===== config.mk =====
export PLATFORM = asap7
export DESIGN_NAME = filtez
export DESIGN_NICKNAME = d
export VERILOG_FILES = /design/src/rtl/adpcm_pkg.sv /design/src/rtl/filtez_mac.sv /design/src/rtl/filtez.sv
export SDC_FILE = /design/constraint.sdc
export NUM_CORES = 2
export LEC_CHECK = 0
export ABC_AREA = 1
export BUFFER_PORTS_ARGS = -buffer_cell BUFx2_ASAP7_75t_R
export CAP_MARGIN = 10
export CORE_MARGIN = 0.5
export CORE_UTILIZATION = 35
export CORNER = TC
export CTS_CLUSTER_DIAMETER = 30
export DETAILED_ROUTE_END_ITERATION = 12
export PLACE_DENSITY = 0.58
export SLEW_MARGIN = 15
export SYNTH_ARGS = -nofsm -noshare
export SYNTH_HDL_FRONTEND = slang
export SYNTH_SLANG_ARGS = --single-unit
export TNS_END_PERCENT = 30

===== constraint.sdc =====
# times in ps, capacitances in fF
create_clock -name ap_clk -period 896 [get_ports ap_clk]
set_input_delay 89.6 -clock ap_clk [delete_from_list [all_inputs] [get_ports ap_clk]]
set_output_delay 89.6 -clock ap_clk [all_outputs]
set_load 1 [all_outputs]

===== src/rtl/adpcm_pkg.sv =====
// -----------------------------------------------------------------------------
// adpcm_pkg
// Purpose : shared constants and state encoding for the ADPCM zero-section
//           predictor (filtez) and its multiply-accumulate datapath.
// Contents:
//   ADPCM_NTAPS, ADPCM_ADDR_W, ADPCM_DATA_W, ADPCM_ACC_W, ADPCM_ZL_SHIFT
//   filtez one-hot state constants S_IDLE / S_RD / S_MAC / S_DONE
//   adpcm_sat32 : clamp a 64-bit signed value into the 32-bit signed range
// -----------------------------------------------------------------------------
package adpcm_pkg;

    localparam int ADPCM_NTAPS    = 6;
    localparam int ADPCM_ADDR_W   = 3;
    localparam int ADPCM_DATA_W   = 32;
    localparam int ADPCM_ACC_W    = 64;
    localparam int ADPCM_ZL_SHIFT = 14;

    // filtez FSM, one-hot.
    localparam int          FILTEZ_ST_W = 4;
    localparam logic [3:0]  S_IDLE = 4'b0001;
    localparam logic [3:0]  S_RD   = 4'b0010;
    localparam logic [3:0]  S_MAC  = 4'b0100;
    localparam logic [3:0]  S_DONE = 4'b1000;

    // Clamp to [-2^31, 2^31-1].
    function automatic logic [31:0] adpcm_sat32(input logic signed [63:0] v);
        logic [31:0] r;
        if (v > 64'sh0000_0000_7FFF_FFFF) begin
            r = 32'h7FFF_FFFF;
        end else if (v < 64'shFFFF_FFFF_8000_0000) begin
            r = 32'h8000_0000;
        end else begin
            r = v[31:0];
        end
        return r;
    endfunction

endpackage


===== src/rtl/filtez_mac.sv =====
// -----------------------------------------------------------------------------
// filtez_mac
// Purpose : registered signed 32x32 multiply-accumulate. The full 64-bit
//           product is added into a 64-bit accumulator that wraps modulo 2^64.
// Ports   :
//   i_clk    clock, rising edge
//   i_rst_n  synchronous active-low reset, clears the accumulator
//   i_clr    clear accumulator (takes priority over i_en)
//   i_en     accumulate i_a * i_b this cycle
//   i_a/i_b  signed operands
//   o_acc    accumulator value (registered)
// -----------------------------------------------------------------------------
module filtez_mac
    import adpcm_pkg::*;
(
    input  logic                           i_clk,
    input  logic                           i_rst_n,
    input  logic                           i_clr,
    input  logic                           i_en,
    input  logic signed [ADPCM_DATA_W-1:0] i_a,
    input  logic signed [ADPCM_DATA_W-1:0] i_b,
    output logic signed [ADPCM_ACC_W-1:0]  o_acc
);

    logic signed [ADPCM_ACC_W-1:0] r_acc;
    logic signed [ADPCM_ACC_W-1:0] w_a_ext;
    logic signed [ADPCM_ACC_W-1:0] w_b_ext;
    logic signed [ADPCM_ACC_W-1:0] w_prod;

    // Sign-extend both operands first so the product is computed at full
    // 64-bit width; a 32x32 signed product always fits in 64 bits.
    assign w_a_ext = {{(ADPCM_ACC_W-ADPCM_DATA_W){i_a[ADPCM_DATA_W-1]}}, i_a};
    assign w_b_ext = {{(ADPCM_ACC_W-ADPCM_DATA_W){i_b[ADPCM_DATA_W-1]}}, i_b};
    assign w_prod  = w_a_ext * w_b_ext;

    always_ff @(posedge i_clk) begin
        if (!i_rst_n) begin
            r_acc <= '0;
        end else if (i_clr) begin
            r_acc <= '0;
        end else if (i_en) begin
            r_acc <= r_acc + w_prod;
        end
    end

    assign o_acc = r_acc;

endmodule


===== src/rtl/filtez.sv =====
// -----------------------------------------------------------------------------
// filtez
// Purpose : ADPCM zero-section predictor. Computes
//             zl = sum_{i=0..5} bli[i] * dlti[i]
//           and returns zl >>> 14 (low 32 bits). Reads the bli and dlti
//           memories only; never writes them.
// Ports   :
//   ap_clk, ap_rst_n          clock, synchronous active-low reset
//   ap_start/done/idle/ready  block-level handshake
//   bli_address0/ce0/q0       coefficient memory read port (1-cycle latency)
//   dlti_address0/ce0/q0      delayed-difference memory read port
//   ap_return                 registered signed result
//   o_dbg_state               current one-hot FSM state, for observation
// Configuration:
//   FILTEZ_SAT_EN  when defined, the shifted sum is clamped to the signed
//                  32-bit range instead of being truncated.
// Handshake: ap_start is sampled only in S_IDLE; once a run starts it
// completes regardless of ap_start. ap_done and ap_ready pulse together for
// the single S_DONE cycle; ap_return takes the new value at the end of that
// cycle and holds until the next S_DONE or reset. ap_idle is high in S_IDLE
// while ap_start is low.
// -----------------------------------------------------------------------------
module filtez
    import adpcm_pkg::*;
(
    input  logic                    ap_clk,
    input  logic                    ap_rst_n,
    input  logic                    ap_start,
    output logic                    ap_done,
    output logic                    ap_idle,
    output logic                    ap_ready,
    output logic [ADPCM_ADDR_W-1:0] bli_address0,
    output logic                    bli_ce0,
    input  logic [ADPCM_DATA_W-1:0] bli_q0,
    output logic [ADPCM_ADDR_W-1:0] dlti_address0,
    output logic                    dlti_ce0,
    input  logic [ADPCM_DATA_W-1:0] dlti_q0,
    output logic [ADPCM_DATA_W-1:0] ap_return,
    output logic [FILTEZ_ST_W-1:0]  o_dbg_state
);

    localparam logic [ADPCM_ADDR_W-1:0] LAST_TAP = ADPCM_ADDR_W'(ADPCM_NTAPS - 1);

    logic [FILTEZ_ST_W-1:0]         r_state;
    logic [FILTEZ_ST_W-1:0]         w_state_nxt;
    logic [ADPCM_ADDR_W-1:0]        r_idx;
    logic [ADPCM_DATA_W-1:0]        r_ret;

    logic                           w_in_idle;
    logic                           w_in_rd;
    logic                           w_in_mac;
    logic                           w_in_done;
    logic                           w_launch;
    logic                           w_last_tap;
    logic signed [ADPCM_ACC_W-1:0]  w_acc;
    logic signed [ADPCM_ACC_W-1:0]  w_shifted;
    logic [ADPCM_DATA_W-1:0]        w_result;

    assign w_in_idle  = (r_state == S_IDLE);
    assign w_in_rd    = (r_state == S_RD);
    assign w_in_mac   = (r_state == S_MAC);
    assign w_in_done  = (r_state == S_DONE);
    assign w_launch   = w_in_idle && ap_start;
    assign w_last_tap = (r_idx == LAST_TAP);

    // Next-state logic. Any unexpected encoding falls back to S_IDLE.
    always_comb begin
        w_state_nxt = S_IDLE;
        case (r_state)
            S_IDLE:  w_state_nxt = ap_start ? S_RD : S_IDLE;
            S_RD:    w_state_nxt = S_MAC;
            S_MAC:   w_state_nxt = w_last_tap ? S_DONE : S_RD;
            S_DONE:  w_state_nxt = S_IDLE;
            default: w_state_nxt = S_IDLE;
        endcase
    end

    always_ff @(posedge ap_clk) begin
        if (!ap_rst_n) begin
            r_state <= S_IDLE;
        end else begin
            r_state <= w_state_nxt;
        end
    end

    // Tap index: cleared on launch, advanced after each non-final MAC.
    always_ff @(posedge ap_clk) begin
        if (!ap_rst_n) begin
            r_idx <= '0;
        end else if (w_launch) begin
            r_idx <= '0;
        end else if (w_in_mac && !w_last_tap) begin
            r_idx <= r_idx + 1'b1;
        end
    end

    // Read data requested in S_RD arrives during the following S_MAC cycle,
    // so accumulation is enabled in S_MAC only.
    filtez_mac u_mac (
        .i_clk   (ap_clk),
        .i_rst_n (ap_rst_n),
        .i_clr   (w_launch),
        .i_en    (w_in_mac),
        .i_a     (bli_q0),
        .i_b     (dlti_q0),
        .o_acc   (w_acc)
    );

    // Arithmetic shift: negative sums round toward minus infinity.
    assign w_shifted = w_acc >>> ADPCM_ZL_SHIFT;

`ifdef FILTEZ_SAT_EN
    assign w_result = adpcm_sat32(w_shifted);
`else
    assign w_result = w_shifted[ADPCM_DATA_W-1:0];
`endif

    always_ff @(posedge ap_clk) begin
        if (!ap_rst_n) begin
            r_ret <= '0;
        end else if (w_in_done) begin
            r_ret <= w_result;
        end
    end

    assign ap_return     = r_ret;
    assign ap_done       = w_in_done;
    assign ap_ready      = w_in_done;
    assign ap_idle       = w_in_idle && !ap_start;

    assign bli_ce0       = w_in_rd;
    assign dlti_ce0      = w_in_rd;
    assign bli_address0  = w_in_rd ? r_idx : '0;
    assign dlti_address0 = w_in_rd ? r_idx : '0;

    assign o_dbg_state   = r_state;

endmodule


# Yosys cells after proc, flatten, opt, wreduce, memory -nomap -nowiden
# Cells that the tools add are included.
[totals] register_bits=103 input_bits=67
[classes] add_sub_neg=2 n_mul=1 eq_ne=5 n_mux=4 bitwise_logic=1 n_reduce_logical=6
[ops] operator="$add 64x64->64" n=1
[ops] operator="$mul 32x32->64" n=1
[ops] operator="$pmux 4 s3" n=1
[ops] operator="$eq 4x1->1 const B" n=1
[ops] operator="$eq 4x2->1 const B" n=1
[ops] operator="$eq 4x3->1 const B" n=1
[ops] operator="$eq 4x4->1 const B" n=1
[ops] operator="$mux 4" n=1
[ops] operator="$add 3x1->3 const B" n=1
[ops] operator="$eq 3x3->1 const B" n=1
[ops] operator="$logic_and 1x1->1" n=3
[ops] operator="$mux 3" n=1
[ops] operator="$logic_not 1->1" n=2
[ops] operator="$mux 2" n=1
[ops] operator="$reduce_or 2->1" n=1
[ops] operator="$not 1->1" n=1

# Depth between registers and ports, before layout
[logic_depth] ltp_word=3 mapped_depth=32 depth_no_buf=29

# Hierarchy
# A second synthesis with hierarchy kept.
[hier_totals] cells_unflattened=5961 area_unflattened_um2=621.443
[modules_own_cells] module="filtez_mac" n_inst=1 cells_each=5721 area_each_um2=592.896 seq_area_each_um2=18.662
[modules_own_cells] module="filtez" n_inst=1 cells_each=240 area_each_um2=28.548 seq_area_each_um2=11.372

# Worst setup path after synthesis
# OpenSTA, ideal clock, no wires.
[synth_path] path_kind="input port to flip-flop" startpoint="input port bli_q0[2]" endpoint="register u_mac.r_acc[33], in the netlist u_mac.o_acc[33]" setup_time_ps=21.1 arrival_ps=979.2 required_time_ps=874.9 slack_ps=-104.3 cell_stages=25 path_buffers=3 cell_sequence="BUFx2 -> BUFx2 -> BUFx2 -> AND2x2 -> FAx1 -> FAx1 -> FAx1 -> INVx1 -> AOI21x1 -> OAI21x1 -> XOR2x1 -> NAND2x1 -> INVx1 -> FAx1 -> XOR2x1 -> OAI21x1 -> AOI21x1 -> OAI21x1 -> AOI21x1 -> OAI21x1 -> NAND2x2 -> NAND2x2 -> AOI21x1 -> XOR2x1 -> AOI21x1"
[synth_between] elab_chain_len=2
[synth_lines] item="from (decl)" line="filtez.sv:34" source="input logic [ADPCM_DATA_W-1:0] bli_q0,"
[synth_lines] item="$mul 32x32->64" line="filtez_mac.sv:34" source="assign w_prod = w_a_ext * w_b_ext;"
[synth_lines] item="$add 64x64->64" line="filtez_mac.sv:42" source="r_acc <= r_acc + w_prod;"
[synth_lines] item="to (signal assigned)" line="filtez_mac.sv:42"
[synth_lines] item="to (decl)" line="filtez_mac.sv:25" source="logic signed [ADPCM_ACC_W-1:0] r_acc;"
# Every way passes these cells.
# A chain may end at the register's enable or synchronous reset.

# Worst setup path after layout
[layout_path] startpoint="input port dlti_q0[30]" endpoint="register u_mac.r_acc[45], in the netlist u_mac.o_acc[45]"
[layout_between] elab_chain_len=2
[layout_lines] item="from (decl)" line="filtez.sv:37" source="input logic [ADPCM_DATA_W-1:0] dlti_q0,"
[layout_lines] item="$mul 32x32->64" line="filtez_mac.sv:34"
[layout_lines] item="$add 64x64->64" line="filtez_mac.sv:42"
# Every way passes these cells.

==> results.py <==
metrics = {
    "sta": {
        "clock_skew_ps": 4.53,
        "fmax_mhz": 1060,
        "setup-tns-final_ps": -702,
        "hold_viol_final": 0,
        "slew_viol_final": 0,
        "period_share_pct": 106,
        "rsz0062_at_grt": "true",
        "setup_viol": 27,
        "tightestPinTransition_ps": 190,
        "relSlewSlack_pct": 40.7,
        "setup_slack_ps": -50.4,
        "post-route-min-period_ps": 946,
    },
    "synth": {
        "synthCells": 4389,
        "synth_fa_ha_area_share_pct": 36.1,
        "yosysWarnings": 1,
        "syn_nets": 5271,
        "synth-seq-area-share_pct": 5.37,
        "syn_area_sq_um": 462,
        "syn_area_per_cell_sq_um": 0.105,
        "synth_compound_area_share_pct": 8.74,
        "synth_comb_area_leader": "adder cells",
        "ys_ff_latch": 85,
        "yosys.area_share.simple_pct": 23.1,
        "synth-xor-area-share_pct": 10.1,
        "ys_types": 38,
    },
    "global_routing": {
        "grt_max_degree": 59,
        "grtUsageTotal_pct": 9.88,
        "grt_pass1_vias": 32900,
        "grt_pass1_wl_mm": 17.6,
        "overflow": 0,
    },
    "worst_setup_path": {
        "path_cells": "BUFx3 -> BUFx4f -> NAND2x2 -> FAx1 -> INVx1 -> FAx1 -> FAx1 -> INVx1 -> FAx1 -> FAx1 -> FAx1 -> FAx1 -> FAx1 -> BUFx3 -> XOR2x2 -> AND2x4 -> AND3x4 -> AOI221x1 -> OA21x2 -> OR2x2 -> AOI21x1",
        "path_buf_inv": 5,
        "end_kind": "flip-flop",
        "crit_arrival_ps": 990,
        "crit_top_cell": "FAx1",
        "path_class": "in -> reg",
        "critPathMaxFanout": 12,
        "crit_required_ps": 940,
        "cp_slowest_cell": "FAx1",
        "crit_path_start_kind": "input pin",
        "crit_family": "adder cells",
        "critPathMaxStageDelay_ps": 92,
    },
    "clocking": {
        "cts.sinks": 85,
        "clkTransAtPathRegs_ps": 20,
        "cts_made_buffers": 9,
        "cts_hold_buf": 0,
        "clk_latency_ps": 58,
        "max-clock-path-buffers": 2,
        "cts_tree": "done",
        "cts_root_buffer": "BUFx8",
        "cts_max_level": 3,
    },
    "run_status": {
        "violations": "negative setup slack",
        "status": "finished, violations left",
    },
    "cells_and_area": {
        "final_util_pct": 41.1,
        "fillers": 6859,
        "fin_nets": 5846,
        "drive_above_1_share_pct": 40.7,
        "areaGrowthSynthToFinish_pct": 16.8,
        "diodes": 0,
    },
    "detailed_routing": {
        "drc": 0,
        "avgViaCountPerCell": 6.15,
        "vias": 32600,
        "ant_nets": 0,
        "drt-initial-drc-count": 537,
        "wl_per_cell_um": 2.06,
        "drt_pass1_iterations": 4,
        "wl_mm": 10.9,
    },
    "floorplanning": {
        "core_sq_um": 1310,
        "die_h_um": 37.3,
        "start_util_pct": 35.2,
        "die_area_sq_um": 1390,
        "die_w_um": 37.3,
        "rows": 134,
        "ioPinCount": 114,
    },
    "placement": {
        "port_buffers": 113,
        "place.gp.congestion": 0.593,
        "dp_hpwl_mm": 9.76,
    },
    "hold_path": {
        "worstHoldPathType": "reg -> reg",
    },
    "run": {
        "maxCapViolCount": 0,
    },
}
## synthesized netlist by cell type (all sizes together)
cell type / instances / area share, %
OR2: 7 / 0.13
OA21: 53 / 1.2
XOR2: 247 / 8.6
OAI21: 37 / 0.94
OA211: 3 / 0.076
DFFHQN: 85 / 5.4
XNOR2: 42 / 1.5
NAND2: 169 / 3.3
AO221: 8 / 0.25
NOR2: 149 / 2.8
MAJ: 3 / 0.085
AND3: 19 / 0.36
AND2: 849 / 16
AO22: 2 / 0.057
AND5: 1 / 0.025
INV: 1394 / 13
AO21: 154 / 2.9
AOI22: 3 / 0.095
NOR3: 2 / 0.070
AOI21: 119 / 3.0
OR3: 7 / 0.13
FA: 815 / 36
BUF: 209 / 3.4
AOI221: 1 / 0.044
NAND3: 4 / 0.14
AO32: 7 / 0.18
## final cells by class
| type | instances | area, sq um | share of cell area (%) |
|---|---|---|---|
| Tap cell | 336 | 9.80 | 1.82 |
| Inverter | 1394 | 61.3 | 11.4 |
| Clock buffer | 12 | 2.89 | 0.535 |
| Multi-Input combinational cell | 2701 | 363 | 67.4 |
| Timing Repair Buffer | 773 | 76.2 | 14.1 |
| Clock inverter | 4 | 0.860 | 0.160 |
| Sequential cell | 85 | 24.8 | 4.60 |
## cells in the final DEF, fill, tap and decap left out, drive strengths merged
master | Yosys | layout
MAJ | 3 | 3
OA211 | 3 | 3
AOI22 | 3 | 3
BUF | 209 | 785
CKINVDC | 0 | 2
OR3 | 7 | 7
AOI221 | 1 | 1
DFFHQN | 85 | 85
FA | 815 | 815
OAI21 | 37 | 37
AO22 | 2 | 2
AO32 | 7 | 7
XNOR2 | 42 | 42
NAND2 | 169 | 169
AO21 | 154 | 154
XOR2 | 247 | 247
NOR3 | 2 | 2
AO221 | 8 | 8
AOI21 | 119 | 119
INV | 1394 | 1396
AND2 | 849 | 849
OA21 | 53 | 53
NOR2 | 149 | 149
NAND3 | 4 | 4
AND3 | 19 | 19
AND5 | 1 | 1
OR2 | 7 | 7
## per-layer routing
layer	GRT usage, %	wire [um]	part of all wire, %	vias up
M3	23.0	6210	57	1550
M1	-	-	-	11500
M4	1.14	801	7.3	150
M2	22.3	3790	35	19400
M6	0	0	0	0
M7	0	0	0	-
M5	0.835	146	1.3	2
## what timing repair did
| action | CTS | global route |
|---|---|---|
| endpoints found under the hold margin | 0 | 0 |
| pin swaps | 142 | 175 |
| gates cloned | 0 | 4 |
| setup buffers | 64 | 36 |
| endpoints found under the setup margin | 28 | 32 |
| resized for setup | 134 | 53 |
## worst paths after layout
path / startpoint / slack, ps / end / depth (start not counted)
min reg2reg: ap_return[10] / 53 / ap_return[10] / 1
max: dlti_q0[30] / -50 / u_mac.o_acc[45] / 21
min: ap_return[10] / 53 / ap_return[10] / 1
max reg2reg: u_mac.o_acc[18] / 2 / u_mac.o_acc[42] / 25
## flip-flops by register name, indices dropped and copies added (netlist names)
signal	flops
u_mac.o_acc	46
o_dbg_state	4
ap_return	32
r_idx	3
## cell families (layout without fill, tap and decap cells)
logic type               Yosys count  after routing
adder cells (fa/ha/maj)          818            818
buffers and inverters           1603           2183
AO/OA/AOI/OAI                    387            387
flip-flops                        85             85
AND/OR/NAND/NOR                 1207           1207
XOR/XNOR                         289            289
## stage by stage
| step | instances | setup WS [ps] | hold WS, ps | area [sq um] |
|---|---|---|---|---|
| 4_1_cts | 5263 | -53.7 | 53.2 | 533 |
| 5_1_grt | 5305 | -75.3 | 55.0 | 539 |
| 3_3_place_gp | 5183 | -178 | 53.1 | 518 |
| 6_report | 5305 | -50.4 | 52.7 | 539 |
| 3_5_place_dp | 5183 | -174 | 53.1 | 518 |
| 2_1_floorplan | 4389 | -33.3 | 51.4 | 466 |
Power is left out: the tool's default activity adds up to more than one toggle a clock period on the data nets, which glitch-free logic cannot reach.
